===== src/rtl/ctrl_pkg.sv =====
// Shared encodings for the multicycle controller: FSM states, opcode map,
// ALU/write-back/PC-source codes and the per-opcode class table.
package ctrl_pkg;

  typedef enum logic [2:0] {
    ST_FETCH,
    ST_DECODE,
    ST_EXEC,
    ST_MEM,
    ST_WB,
    ST_TRAP,
    ST_HALTED
  } state_t;

  localparam int unsigned OPC_STORE   = 0;
  localparam int unsigned OPC_SETI    = 1;
  localparam int unsigned OPC_LOAD    = 2;
  localparam int unsigned OPC_COMPARE = 3;
  localparam int unsigned OPC_JUMP    = 4;
  localparam int unsigned OPC_INC     = 5;
  localparam int unsigned OPC_BRANCH  = 6;
  localparam int unsigned OPC_STOREI  = 7;
  localparam int unsigned OPC_RSV8    = 8;
  localparam int unsigned OPC_RSV9    = 9;
  localparam int unsigned OPC_RSV10   = 10;
  localparam int unsigned OPC_RSV11   = 11;
  localparam int unsigned OPC_RSV12   = 12;
  localparam int unsigned OPC_RSV13   = 13;
  localparam int unsigned OPC_RSV14   = 14;
  localparam int unsigned OPC_HALT    = 15;

  localparam int ALU_ADD  = 0;
  localparam int ALU_SUB  = 1;
  localparam int ALU_CMP  = 2;
  localparam int ALU_PASS = 3;

  localparam logic [1:0] WB_ALU = 2'd0;
  localparam logic [1:0] WB_IMM = 2'd1;
  localparam logic [1:0] WB_MEM = 2'd2;
  localparam logic [1:0] WB_PC1 = 2'd3;

  localparam logic [1:0] PC_NEXT   = 2'd0;
  localparam logic [1:0] PC_BRANCH = 2'd1;
  localparam logic [1:0] PC_REG    = 2'd2;
  localparam logic [1:0] PC_TRAP   = 2'd3;

  typedef struct packed {
    logic rd1;
    logic rd2;
    logic writes;
    logic mem;
    logic mem_we;
    logic branch;
    logic jump;
    logic illegal;
    logic halt;
  } op_class_t;

  // Anything not listed (the reserved block) classifies as illegal.
  function automatic op_class_t class_of(input int unsigned opc);
    op_class_t c;
    c = '0;
    case (opc)
      OPC_STORE:   begin c.rd1 = 1'b1; c.rd2 = 1'b1; c.mem = 1'b1; c.mem_we = 1'b1; end
      OPC_SETI:    c.writes = 1'b1;
      OPC_LOAD:    begin c.rd1 = 1'b1; c.writes = 1'b1; c.mem = 1'b1; end
      OPC_COMPARE: begin c.rd1 = 1'b1; c.rd2 = 1'b1; c.writes = 1'b1; end
      OPC_JUMP:    begin c.rd1 = 1'b1; c.jump = 1'b1; end
      OPC_INC:     begin c.rd1 = 1'b1; c.writes = 1'b1; end
      OPC_BRANCH:  begin c.rd1 = 1'b1; c.rd2 = 1'b1; c.branch = 1'b1; end
      OPC_STOREI:  begin c.rd1 = 1'b1; c.mem = 1'b1; c.mem_we = 1'b1; end
      OPC_HALT:    c.halt = 1'b1;
      default:     c.illegal = 1'b1;
    endcase
    return c;
  endfunction

endpackage


===== src/rtl/op_classify.sv =====
// Combinational opcode/function decode into class flags, ALU op,
// write-back source and jump target select.
module op_classify #(
  parameter int OPC_W   = 4,
  parameter int FUNC_W  = 5,
  parameter int ALUOP_W = 3
) (
  input  logic [OPC_W-1:0]   i_opc,
  input  logic [FUNC_W-1:0]  i_func,
  output logic               o_rd1,
  output logic               o_rd2,
  output logic               o_writes,
  output logic               o_mem,
  output logic               o_mem_we,
  output logic               o_branch,
  output logic               o_jump_load,
  output logic [1:0]         o_jump_sel,
  output logic               o_illegal,
  output logic               o_halt,
  output logic [ALUOP_W-1:0] o_alu_op,
  output logic [1:0]         o_wb_sel
);
  import ctrl_pkg::*;

  op_class_t w_cls;
  logic      w_func_zero;

  always_comb begin
    w_cls       = class_of(32'(i_opc));
    w_func_zero = (i_func == '0);

    o_rd1       = w_cls.rd1;
    o_rd2       = w_cls.rd2;
    o_mem       = w_cls.mem;
    o_mem_we    = w_cls.mem_we;
    o_branch    = w_cls.branch;
    o_illegal   = w_cls.illegal;
    o_halt      = w_cls.halt;
    // Jump func 0 is the link form: it writes PC+1 instead of redirecting.
    o_writes    = w_cls.writes | (w_cls.jump & w_func_zero);
    o_jump_load = w_cls.jump & ((i_func == FUNC_W'(1)) | (i_func == FUNC_W'(2)));
    o_jump_sel  = (i_func == FUNC_W'(2)) ? PC_REG : PC_BRANCH;

    o_alu_op = ALUOP_W'(ALU_ADD);
    o_wb_sel = WB_ALU;
    case (32'(i_opc))
      OPC_SETI:    begin o_alu_op = ALUOP_W'(ALU_PASS); o_wb_sel = WB_IMM; end
      OPC_LOAD:    o_wb_sel = WB_MEM;
      OPC_COMPARE: o_alu_op = ALUOP_W'(ALU_CMP);
      OPC_JUMP:    begin o_alu_op = ALUOP_W'(ALU_PASS); o_wb_sel = WB_PC1; end
      OPC_INC:     o_alu_op = w_func_zero ? ALUOP_W'(ALU_ADD) : ALUOP_W'(ALU_SUB);
      OPC_BRANCH:  o_alu_op = ALUOP_W'(ALU_SUB);
      default:     ;
    endcase
  end

endmodule


===== src/rtl/multicycle_control.sv =====
// Multicycle instruction sequencer: FETCH/DECODE/EXEC/MEM/WB with memory
// handshake and timeout, illegal-opcode trap, HALT and retired counter.
module multicycle_control #(
  parameter int INSTR_W     = 10,
  parameter int OPC_W       = 4,
  parameter int FUNC_W      = 5,
  parameter int ALUOP_W     = 3,
  parameter int MEM_TIMEOUT = 15,
  parameter int RETIRE_W    = 16
) (
  input  logic                clk,
  input  logic                rst,
  input  logic                i_instr_valid,
  input  logic [INSTR_W-1:0]  i_instr,
  output logic                o_instr_ready,
  input  logic                i_alu_zero,
  input  logic                i_mem_ack,
  output logic                o_mem_req,
  output logic                o_mem_we,
  output logic                o_reg_rd1_en,
  output logic                o_reg_rd2_en,
  output logic                o_reg_we,
  output logic [1:0]          o_wb_sel,
  output logic [ALUOP_W-1:0]  o_alu_op,
  output logic                o_pc_load,
  output logic [1:0]          o_pc_sel,
  output logic                o_trap,
  output logic                o_halted,
  output logic [RETIRE_W-1:0] o_retired
);
  import ctrl_pkg::*;

  localparam int              CNT_W     = $clog2(MEM_TIMEOUT + 1);
  localparam logic [CNT_W-1:0] CNT_LIMIT = CNT_W'(MEM_TIMEOUT - 1);

  state_t               r_state;
  state_t               w_state_next;
  logic [OPC_W-1:0]     r_opc;
  logic [FUNC_W-1:0]    r_func;
  logic [OPC_W-1:0]     w_opc;
  logic [FUNC_W-1:0]    w_func;
  logic [CNT_W-1:0]     r_cnt;
  logic [RETIRE_W-1:0]  r_retired;
  logic                 r_mem_req, r_mem_we, r_rd1_en, r_rd2_en, r_reg_we;
  logic                 r_trap, r_halted;
  logic [1:0]           r_wb_sel;
  logic [ALUOP_W-1:0]   r_alu_op;
  logic                 w_pc_load;
  logic [1:0]           w_pc_sel;
  logic                 w_retire;
  logic                 w_unused_lsb;

  logic                 w_rd1, w_rd2, w_writes, w_mem, w_mem_we, w_branch;
  logic                 w_jump_load, w_illegal, w_halt;
  logic [1:0]           w_jump_sel, w_wb_sel;
  logic [ALUOP_W-1:0]   w_alu_op;

  // In FETCH the incoming word is classified so DECODE's read enables can
  // be registered; afterwards the latched fields drive the decode.
  assign w_opc        = (r_state == ST_FETCH) ? i_instr[INSTR_W-1 -: OPC_W] : r_opc;
  assign w_func       = (r_state == ST_FETCH) ? i_instr[FUNC_W:1] : r_func;
  assign w_unused_lsb = i_instr[0];

  op_classify #(
    .OPC_W   (OPC_W),
    .FUNC_W  (FUNC_W),
    .ALUOP_W (ALUOP_W)
  ) u_classify (
    .i_opc       (w_opc),
    .i_func      (w_func),
    .o_rd1       (w_rd1),
    .o_rd2       (w_rd2),
    .o_writes    (w_writes),
    .o_mem       (w_mem),
    .o_mem_we    (w_mem_we),
    .o_branch    (w_branch),
    .o_jump_load (w_jump_load),
    .o_jump_sel  (w_jump_sel),
    .o_illegal   (w_illegal),
    .o_halt      (w_halt),
    .o_alu_op    (w_alu_op),
    .o_wb_sel    (w_wb_sel)
  );

  // pc_load is decided in the same cycle as alu_zero / mem_ack arrive, so
  // it is decoded from the registered state rather than registered itself.
  always_comb begin
    w_state_next = r_state;
    w_pc_load    = 1'b0;
    w_pc_sel     = PC_NEXT;
    case (r_state)
      ST_FETCH:  if (i_instr_valid) w_state_next = ST_DECODE;
      ST_DECODE: begin
        if (w_halt)         w_state_next = ST_HALTED;
        else if (w_illegal) w_state_next = ST_TRAP;
        else                w_state_next = ST_EXEC;
      end
      ST_EXEC: begin
        if (w_mem)         w_state_next = ST_MEM;
        else if (w_writes) w_state_next = ST_WB;
        else begin
          w_state_next = ST_FETCH;
          w_pc_load    = 1'b1;
          if (w_branch && i_alu_zero) w_pc_sel = PC_BRANCH;
          else if (w_jump_load)       w_pc_sel = w_jump_sel;
        end
      end
      ST_MEM: begin
        if (i_mem_ack) begin
          if (w_mem_we) begin
            w_state_next = ST_FETCH;
            w_pc_load    = 1'b1;
          end else begin
            w_state_next = ST_WB;
          end
        end else if (r_cnt == CNT_LIMIT) begin
          w_state_next = ST_TRAP;
        end
      end
      ST_WB: begin
        w_state_next = ST_FETCH;
        w_pc_load    = 1'b1;
      end
      ST_TRAP: begin
        w_state_next = ST_FETCH;
        w_pc_load    = 1'b1;
        w_pc_sel     = PC_TRAP;
      end
      ST_HALTED: w_state_next = ST_HALTED;
      default:   w_state_next = ST_FETCH;
    endcase
  end

  assign w_retire = (w_state_next == ST_FETCH) &&
                    ((r_state == ST_EXEC) || (r_state == ST_MEM) || (r_state == ST_WB));

  always_ff @(posedge clk) begin
    if (rst) begin
      r_state   <= ST_FETCH;
      r_opc     <= '0;
      r_func    <= '0;
      r_cnt     <= '0;
      r_retired <= '0;
      r_mem_req <= 1'b0;
      r_mem_we  <= 1'b0;
      r_rd1_en  <= 1'b0;
      r_rd2_en  <= 1'b0;
      r_reg_we  <= 1'b0;
      r_wb_sel  <= WB_ALU;
      r_alu_op  <= '0;
      r_trap    <= 1'b0;
      r_halted  <= 1'b0;
    end else begin
      r_state <= w_state_next;
      if ((r_state == ST_FETCH) && i_instr_valid) begin
        r_opc  <= i_instr[INSTR_W-1 -: OPC_W];
        r_func <= i_instr[FUNC_W:1];
      end
      // Outputs are registered for the state being entered.
      r_rd1_en  <= (w_state_next == ST_DECODE) && w_rd1;
      r_rd2_en  <= (w_state_next == ST_DECODE) && w_rd2;
      r_alu_op  <= (w_state_next == ST_EXEC) ? w_alu_op : '0;
      r_mem_req <= (w_state_next == ST_MEM);
      r_mem_we  <= (w_state_next == ST_MEM) && w_mem_we;
      r_reg_we  <= (w_state_next == ST_WB);
      r_wb_sel  <= (w_state_next == ST_WB) ? w_wb_sel : WB_ALU;
      if ((r_state == ST_MEM) && (w_state_next == ST_MEM)) r_cnt <= r_cnt + 1'b1;
      else                                                 r_cnt <= '0;
      if (w_state_next == ST_TRAP)   r_trap   <= 1'b1;
      if (w_state_next == ST_HALTED) r_halted <= 1'b1;
      if (w_retire)                  r_retired <= r_retired + 1'b1;
    end
  end

  assign o_instr_ready = (r_state == ST_FETCH);
  assign o_mem_req     = r_mem_req;
  assign o_mem_we      = r_mem_we;
  assign o_reg_rd1_en  = r_rd1_en;
  assign o_reg_rd2_en  = r_rd2_en;
  assign o_reg_we      = r_reg_we;
  assign o_wb_sel      = r_wb_sel;
  assign o_alu_op      = r_alu_op;
  assign o_pc_load     = w_pc_load;
  assign o_pc_sel      = w_pc_sel;
  assign o_trap        = r_trap;
  assign o_halted      = r_halted;
  assign o_retired     = r_retired;

endmodule


===== config.mk =====
export PLATFORM = asap7
export DESIGN_NAME = multicycle_control
export DESIGN_NICKNAME = d
export VERILOG_FILES = /design/src/rtl/ctrl_pkg.sv /design/src/rtl/op_classify.sv /design/src/rtl/multicycle_control.sv
export SDC_FILE = /design/constraint.sdc
export NUM_CORES = 1
export LEC_CHECK = 0
export ABC_AREA = 1
export BUFFER_PORTS_ARGS = -buffer_cell BUFx2_ASAP7_75t_R
export CAP_MARGIN = 0
export CORE_MARGIN = 0.75
export CORE_UTILIZATION = 35
export CORNER = BC
export DETAILED_ROUTE_END_ITERATION = 8
export HOLD_SLACK_MARGIN = 5.0
export PLACE_DENSITY = 0.66
export SKIP_CTS_REPAIR_TIMING = 1
export SLEW_MARGIN = 20
export SYNTH_ARGS = -nofsm -noshare
export SYNTH_HDL_FRONTEND = slang
export SYNTH_SLANG_ARGS = --single-unit

===== constraint.sdc =====
# times in ps, capacitances in fF
create_clock -name clk -period 360 [get_ports clk]
set_clock_uncertainty 10 [all_clocks]
set_input_delay 36 -clock clk [delete_from_list [all_inputs] [get_ports clk]]
set_output_delay 36 -clock clk [all_outputs]
set_load 0.5 [all_outputs]

# == After elaboration in Yosys (flattened, before gate mapping) ==
# Cells that the tools add are included.
# op_classes
n_mux,33
eq_ne,23
bitwise_logic,7
add_sub_neg,2
n_reduce_logical,24
# op_table
cell,n
2-to-1 mux 3 bit,8
"equality test 3 bit, second input constant",6
"adder 16 x 1 -> 16 bit, second input constant",1
"equality test 4 x 3 -> 1 bit, second input constant",4
one-hot mux 3 bit (5 select lines),1
2-to-1 mux 1 bit,13
"equality test 3 x 2 -> 1 bit, second input constant",4
one-hot mux 3 bit (4 select lines),1
OR reduction 2 bit,6
2-to-1 mux 2 bit,5
OR reduction 9 bit,1
"equality test 4 x 2 -> 1 bit, second input constant",2
"equality test 4 bit, second input constant",2
logical AND 1 bit,7
OR reduction 7 bit,1
"equality test 3 x 1 -> 1 bit, second input constant",2
zero test 3 bit,2
one-hot mux 2 bit (3 select lines),1
OR reduction 3 bit,2
"equality test 5 x 1 -> 1 bit, second input constant",1
"equality test 5 x 2 -> 1 bit, second input constant",1
zero test 5 bit,1
2-to-1 mux 5 bit,1
"adder 4 x 1 -> 4 bit, second input constant",1
10 further kinds,15
# totals
elab_cells,103
register_bits,44
out_inout_bits,32

# == Logic depth before layout (Yosys ltp) ==
# Gate-level depths: netlist (run 1).
# logic_depth
word_depth,13
mapped_depth,13
depth_no_buf,12

# == Cells and area by module ==
# From an unflattened synthesis (run 1), not the netlist that was laid out.
# hier_totals
hier_cells,360
hier_area_um2,42.953
# modules_own_cells
mod,cells_each,area_per_inst_um2,n_inst
multicycle_control,308,38.098,1
op_classify,52,4.855,1

# == Worst setup path before layout (run 1) ==
# No wires, ideal clock.
# synth_path
kind,flip-flop to flip-flop
start,register r_state[1]
end,register r_retired[3] (netlist: o_retired[3])
arrival_ps,258.2
path_stages_with_launch,13
required_time_ps,338.4
path_buffers,1
setup_time_ps,11.6
slack_ps,80.1
path_cell_list,DFFHQNx1 NAND2x2 OAI21x1 OAI21x1 NOR2x2 NAND2x2 NAND2x1 OAI21x1 NAND3x2 NOR2x2 BUFx12f NAND3x1 AOI21x1
# synth_via
elab_chain_len,11
# synth_rtl
item,line,rtl
"start, declared",multicycle_control.sv:36,state_t r_state;
"start signal, assigned",multicycle_control.sv:154,r_state <= w_state_next;
zero test 3 bit,"multicycle_control.sv:60, multicycle_control.sv:61, multicycle_control.sv:91",
2-to-1 mux 4 bit,multicycle_control.sv:60,assign w_opc = (r_state == ST_FETCH) ? i_instr[INSTR_W-1 -: OPC_W] : r_opc;
equality test 4 x 2 -> 1 bit (tied with other cells),ctrl_pkg.sv:63,case (opc)
OR reduction 4 bit (no line) / 2-to-1 mux 1 bit (equally long branches),--,
2-to-1 mux 1 bit / AND 1 bit (equally long branches),"ctrl_pkg.sv:63, op_classify.sv:40",
bitwise OR 1 bit,op_classify.sv:40,o_writes = w_cls.writes | (w_cls.jump & w_func_zero);
2-to-1 mux 3 bit,multicycle_control.sv:100,else if (w_writes) w_state_next = ST_WB;
2-to-1 mux 3 bit,multicycle_control.sv:99,if (w_mem) w_state_next = ST_MEM;
one-hot mux 3 bit (5 select lines),multicycle_control.sv:91,case (r_state)
zero test 3 bit,multicycle_control.sv:134,assign w_retire = (w_state_next == ST_FETCH) &&
logical AND 1 bit (*),multicycle_control.sv:134,
"end signal, assigned",multicycle_control.sv:171,if (w_retire) r_retired <= r_retired + 1'b1;
"end, declared",multicycle_control.sv:43,logic [RETIRE_W-1:0] r_retired;
# Mark *: on every way between the ends. The rest lies on a longest branch, timed or not.
# A chain may end at the register's enable or synchronous reset.

# == Final worst setup path (run 1) ==
# layout_path
start,register r_state[2]
end,output port o_pc_load
# layout_via
elab_chain_len,9
# layout_rtl
item,line,rtl
zero test 3 bit,"multicycle_control.sv:60, multicycle_control.sv:61",
2-to-1 mux 4 bit,multicycle_control.sv:60,
equality test 4 x 2 -> 1 bit (tied with other cells),ctrl_pkg.sv:63,
OR reduction 4 bit (no line) / 2-to-1 mux 1 bit (equally long branches),--,
2-to-1 mux 1 bit / AND 1 bit (equally long branches),"ctrl_pkg.sv:63, op_classify.sv:40",
bitwise OR 1 bit,op_classify.sv:40,
2-to-1 mux 1 bit,multicycle_control.sv:100,
2-to-1 mux 1 bit,multicycle_control.sv:99,
one-hot mux 1 bit (3 select lines) (*),multicycle_control.sv:91,
"end, declared",multicycle_control.sv:25,"output logic o_pc_load,"
# Marked as above.

==> impl_metrics.csv, run 1 <==
group,metric,value,unit
finish,fin_nets,409,
synthesis,synthCells,347,
worst_setup_path,path_cells,"NAND3x2 -> OAI21x1 -> NOR2x2 -> AND2x4 -> INVx3 -> NOR2x1 -> NOR2x1 -> AO221x1 -> BUFx2",
sta,post-route-period-util,95.3,%
sta,worst-slew-pin-transition,107,ps
synthesis,ys_ff_latch,43,
finish,fillers,602,
die,dieArea,157,µm²
synthesis,synth.avg_cell_area,0.122,µm²
worst_setup_path,critical_path_required,314,ps
synthesis,synth-xor-area-share,4.91,%
synthesis,syn_nets,362,
synthesis,synth_top_area_share,29.6,%
power_and_ir_drop,vdd_drop_max,3.58,mV
die,fp.dieW,12.5,µm
finish,areaGrowthSynthToFinish,13.4,%
clocking,cts_buffers,5,
worst_setup_path,cp.arrival,297,ps
synthesis,yosysMostFrequentCell,"INVx1",
drt,wl,725,µm
synthesis,ys_async_sr_fraction,0,%
synthesis,ys.flop_type,"DFFHQNx1",
clocking,cts_tree,"done",
sta,finalMaxSlewViolations,0,
synthesis,synth_area,42.4,µm²
clocking,clk_pin_slew,20,ps
synthesis,ys_warn_count,1,
worst_hold_path,hold_path.class,"in2reg",
global_routing,grt_max_degree,20,
placement,portBuffers,44,
power_and_ir_drop,p_leak,29.9,nW
sta,grt_setup_unrepaired,"false",
drt,dr.pass1.iters,4,
drt,drc,0,
finish,drive_gt1_share,31.1,%
worst_setup_path,crit_fanout,11,
clocking,clk_path_buf_depth,2,
global_routing,grt_pass1_wl,1200,µm
placement,gp_congestion,0.514,
worst_setup_path,cp_slowest_cell,"DFFHQNx1",
die,coreArea,118,µm²
global_routing,grt_pass1_vias,2737,
die,rows,40,
drt,drt_iter0_drc,74,
sta,setup_viol_count_final,0,
synthesis,synth.top_cells.by_count,"INVx1, DFFHQNx1, OAI21x1",
synthesis,synth_area_leader_cell,"DFFHQNx1",
status,outcome,"complete, no violations",
sta,final-hold-violation-count,0,
drt,ant_nets,0,
sta,whs,8.52,ps
synthesis,yosys.area_share.simple,30.4,%
clocking,root_buffer,"BUFx4",
sta,relSlewSlack,66.4,%
synthesis,synth-compound-area-share,24.1,%
synthesis,synthAdderAreaFrac,0,%
global_routing,grt-ovfl-total,0,
synthesis,ys_top_cells_by_area,"DFFHQNx1, OAI21x1, INVx1, AOI21x1, NOR2x1",
worst_setup_path,end_kind,"output pin",
drt,vias_per_cell,5.94,
drt,routed-via-count,2821,
clocking,worstSkewPairLatency,44,ps
die,dieHeight,12.5,µm
worst_setup_path,worst_path_largest_cell_delay,64,ps
drt,routedWlPerCell,1.53,µm
worst_setup_path,critPathLaunchType,"flip-flop",
sta,fmax,2920,MHz
global_routing,grtUsageTotal,5.96,%
die,ios,47,
sta,finalCriticalPeriod,343,ps
power_and_ir_drop,powerDensity,12500,mW/mm²
sta,tns,0,ps
placement,place_hpwl,572,µm
synthesis,synth_cell_types,32,
finish,antenna_cells,0,
synthesis,synth-seq-area-share,29.6,%
die,initial_utilization,35.8,%
clocking,htreeDepth,2,
clocking,cts.sinks,43,
flow_run,drv_cap,0,
worst_setup_path,crit_type,"reg2out",
synthesis,synth_comb_area_leader,"simple AND/OR/NAND/NOR gates",
worst_setup_path,cp_common_cell,"NOR2x1",
==> path summary, 6_finish.rpt <==
| kind | start | end | slack [ps] | cells past startpoint |
|---|---|---|---|---|
| min reg2reg | o_halted | o_halted | 27 | 1 |
| max reg2reg | r_state[2] | o_retired[2] | 35 | 10 |
| max | r_state[2] | o_pc_load | 17 | 9 |
| min | i_instr[9] | r_opc[3] | 9 | 3 |
==> worst max-delay path: cells and delay by family, from the launching register on <==
kind / cells / cell delay (ps)
compound gates: 2 / 51
flops: 1 / 64
buf+inv: 2 / 22
simple gates: 5 / 112
==> cell usage in the layout (no fill, tap or decap) <==
| cell type | netlist | routed |
|---|---|---|
| NAND2x2 | 4 | 4 |
| BUFx3 | 1 | 2 |
| INVx2 | 5 | 5 |
| AND3x1 | 19 | 19 |
| AO221x1 | 1 | 1 |
| XOR2x2 | 12 | 12 |
| AO21x1 | 8 | 8 |
| AND4x1 | 2 | 2 |
| AND2x2 | 10 | 10 |
| NAND2x1 | 28 | 28 |
| AO32x1 | 1 | 1 |
| INVx4 | 1 | 1 |
| OR3x1 | 2 | 2 |
| AND2x4 | 1 | 1 |
| TIELOx1 | 1 | 1 |
| BUFx2 | 4 | 50 |
| NOR2x1 | 29 | 29 |
| XNOR2x2 | 1 | 1 |
| DFFHQNx1 | 43 | 43 |
| INVx3 | 1 | 1 |
| OR4x1 | 1 | 1 |
| BUFx6f | 6 | 2 |
| NOR2x2 | 4 | 4 |
| NAND3x1 | 15 | 15 |
| INVx1 | 61 | 61 |
| OAI21x1 | 37 | 37 |
| BUFx4 | 0 | 5 |
| BUFx12 | 0 | 1 |
| OA211x2 | 4 | 4 |
| NAND3x2 | 4 | 4 |
| OA21x2 | 16 | 16 |
| OAI22x1 | 2 | 2 |
| AOI21x1 | 22 | 22 |
==> cell type report <==
cell class	instances	area, µm²	area share [%]
Timing Repair Buffer	52	3.97	8.24
Multi-Input combinational cell	223	25.2	52.4
Tie cell	1	0.0437	0.0909
Sequential cell	43	12.5	26.1
Inverter	68	3.12	6.49
Clock buffer	8	0.889	1.85
Tap cell	80	2.33	4.85
==> power by group <==
part / total, mW / leakage, nW / switching (mW) / internal, mW
Clock: 0.119 / 0.696 / 0.0594 / 0.0592
Sequential: 0.212 / 7.05 / 0.0121 / 0.200
Combinational: 0.268 / 22.1 / 0.175 / 0.0934
==> metal layers <==
metal	routed length, µm	track usage (%)
M2	298	13.8
M3	353	12.0
M4	59	2.14
M5	13	0.970
M6	0	0
M7	0	0
==> flip-flops by register name (all words and copies together), names as in the netlist <==
register / count
o_retired: 16
r_func: 5
r_cnt: 4
r_opc: 4
r_state: 3
o_alu_op: 2
o_wb_sel: 2
o_halted: 1
o_mem_req: 1
o_mem_we: 1
o_reg_rd1_en: 1
o_reg_rd2_en: 1
o_reg_we: 1
o_trap: 1
==> cells by family (layout without fill, tap and decap cells) <==
kind of cell           after synthesis  count (layout)
AND/OR/NAND/NOR                    119             119
AO/OA/AOI/OAI                       91              91
buffers and inverters               80             128
flip-flops                          43              43
XOR/XNOR                            13              13
other                                1               1
==> through the flow <==
step                power [mW]  util [%]  cell area, µm²  setup WS [ps]  instances
global route             0.622      40.6            48.1           4.54        475
CTS                      0.603      40.4            47.8           16.4        471
detailed placement       0.489      39.6            46.9           38.0        463
finish                   0.599      40.6            48.1           17.0        475
global placement         0.487      39.6            46.9           38.7        463
floorplan                0.467         -            42.4           80.1        347
Note: power is estimated with default switching activity, not from simulation.
==> inputs of run 2 (changes only) <==
--- a/config.mk
+++ b/config.mk
@@ -8,12 +8,15 @@
 export ABC_AREA = 1
 export BUFFER_PORTS_ARGS = -buffer_cell BUFx2_ASAP7_75t_R
 export CAP_MARGIN = 0
+export CELL_PAD_IN_SITES_DETAIL_PLACEMENT = 1
+export CELL_PAD_IN_SITES_GLOBAL_PLACEMENT = 1
 export CORE_MARGIN = 0.75
 export CORE_UTILIZATION = 35
 export CORNER = BC
 export DETAILED_ROUTE_END_ITERATION = 8
 export HOLD_SLACK_MARGIN = 5.0
-export PLACE_DENSITY = 0.66
+export MAX_ROUTING_LAYER = M5
+export PLACE_DENSITY = 0.77
 export SKIP_CTS_REPAIR_TIMING = 1
 export SLEW_MARGIN = 20
 export SYNTH_ARGS = -nofsm -noshare
==> impl_metrics.csv, run 2 (synthesized netlist as in run 1, its figures left out) <==
group,metric,value,unit
worst_setup_path,cp.arrival,299,ps
placement,place_hpwl,628,µm
finish,fin_area,48.3,µm²
sta,final-hold-violation-count,0,
drt,vias_per_cell,6.04,
flow_run,drv_cap,0,
clocking,cts_tree,"done",
finish,stdcell_count,475,
placement,gp_congestion,0.546,
worst_setup_path,critPathLaunchType,"flip-flop",
placement,place_ws,32.2,ps
global_routing,grt-ovfl-total,0,
worst_setup_path,worst_path_largest_cell_delay,64,ps
power_and_ir_drop,p_leak,30.1,nW
worst_setup_path,end_kind,"output pin",
worst_setup_path,rr_startpoint,"r_state[2]",
worst_setup_path,crit_fanout,11,
status,outcome,"complete, no violations",
clocking,clk_path_buf_depth,2,
global_routing,grtUsageTotal,8.41,%
drt,routedWlPerCell,1.64,µm
worst_setup_path,cp.depth,8,
placement,portBuffers,44,
clocking,clk_pin_slew,21,ps
drt,dr.pass1.iters,2,
die,fp.dieW,12.5,µm
drt,ant_nets,0,
power_and_ir_drop,vdd_drop_max,3.70,mV
clocking,cts.sinks,43,
finish,fin_nets,409,
finish,drive_gt1_share,31.1,%
worst_setup_path,cpLargestDelayFamily,"simple AND/OR/NAND/NOR gates",
finish,largest_register_ff_count,16,
placement,dp_cells,463,
worst_setup_path,cp_slowest_cell,"DFFHQNx1",
worst_setup_path,reg2reg_depth,10,
worst_hold_path,hold_path.class,"in2reg",
worst_setup_path,cp_num_buf_inv,1,
finish,antenna_cells,0,
power_and_ir_drop,powerDensity,12900,mW/mm²
sta,setup_viol_count_final,0,
drt,routed-via-count,2868,
worst_setup_path,crit_start,"r_state[2]",
die,coreArea,118,µm²
sta,post-route-period-util,95.7,%
worst_setup_path,cp_common_cell,"NAND3x2",
worst_setup_path,reg2reg_to,"o_retired[1]",
die,rows,40,
global_routing,grt_pass1_vias,2964,
sta,fmax,2900,MHz
sta,worst-slew-pin-transition,108,ps
finish,final_common_cell,"INVx1",
clocking,root_buffer,"BUFx4",
die,dieHeight,12.5,µm
finish,areaGrowthSynthToFinish,13.8,%
placement,place_area,46.9,µm²
sta,grt_setup_unrepaired,"false",
sta,relSlewSlack,66.2,%
sta,finalMaxSlewViolations,0,
worst_setup_path,critical_path_required,314,ps
sta,tns,0,ps
die,dieArea,157,µm²
clocking,cts_buffers,5,
worst_setup_path,crit_type,"reg2out",
sta,fin_ws,15.4,ps
worst_setup_path,rrSetupSlack,29,ps
worst_setup_path,path_cells,"NAND3x2 -> OAI21x1 -> NOR2x2 -> NAND2x2 -> NAND3x2 -> NOR2x1 -> AO221x1 -> BUFx2",
sta,finalCriticalPeriod,345,ps
worst_setup_path,critPathCapture,"o_pc_load",
power_and_ir_drop,p_total,623,µW
die,initial_utilization,35.8,%
worst_hold_path,hold_path.startpoint,"i_instr[1]",
clocking,worstSkewPairLatency,44,ps
global_routing,grt_pass1_wl,1310,µm
drt,wl,780,µm
drt,drc,0,
global_routing,grt_max_degree,20,
die,ios,47,
drt,drt_iter0_drc,41,
clocking,htreeDepth,2,
finish,layout_common_cells,"INVx1, BUFx2, DFFHQNx1, OAI21x1, NOR2x1",
run 2: cell types whose count changed in the layout (fill, tap and decap cells not counted), sizes merged:
cell	change
BUF	-2
INV	+2
run 2: area by class of cell:
type	count	area (µm²)
clock buffers	6	0.948
clock inverters	2	0.146
fillers	769	70.1
inverters	68	3.12
multi-input cells	223	25.2
flip-flops and latches	43	12.5
well taps	80	2.33
tie cells	1	0.0437
repair buffers	52	3.97
run 2: worst min-delay path by stage:
stage	cells past startpoint	end	slack, ps
CTS	2	r_func[2]	0.6
global placement	1	o_halted	27
global route	3	r_func[0]	6
finish	3	r_func[0]	7
detailed placement	1	o_halted	26
floorplan	1	o_trap	25
run 2: where the power goes:
part           internal (mW)  switching (mW)
Sequential             0.200          0.0122
Combinational         0.0935           0.177
Clock                 0.0733          0.0676
run 2: metrics by stage:
step / util, % / hold WS, ps
2_1_floorplan: - / 25.0
3_3_place_gp: 39.6 / 26.6
3_5_place_dp: 39.6 / 26.2
4_1_cts: 40.6 / 0.633
5_1_grt: 40.8 / 6.09
6_report: 40.8 / 7.20
run 2: tightest hold or removal path: cells and delay by family:
family | cells | cell delay [ps]
buf+inv | 1 | 11
compound gates | 2 | 27
run 2: layer usage:
| metal | share of wire, % | wire (µm) | vias to the layer above | GRT usage [%] |
|---|---|---|---|---|
| M5 | 1.8 | 14 | 0 | 1.29 |
| M6 | 0 | 0 | 0 | - |
| M2 | 42 | 326 | 1563 | 14.6 |
| M3 | 50 | 387 | 90 | 13.7 |
| M7 | 0 | 0 | - | - |
| M1 | - | - | 1195 | - |
| M4 | 6.5 | 51 | 20 | 1.64 |
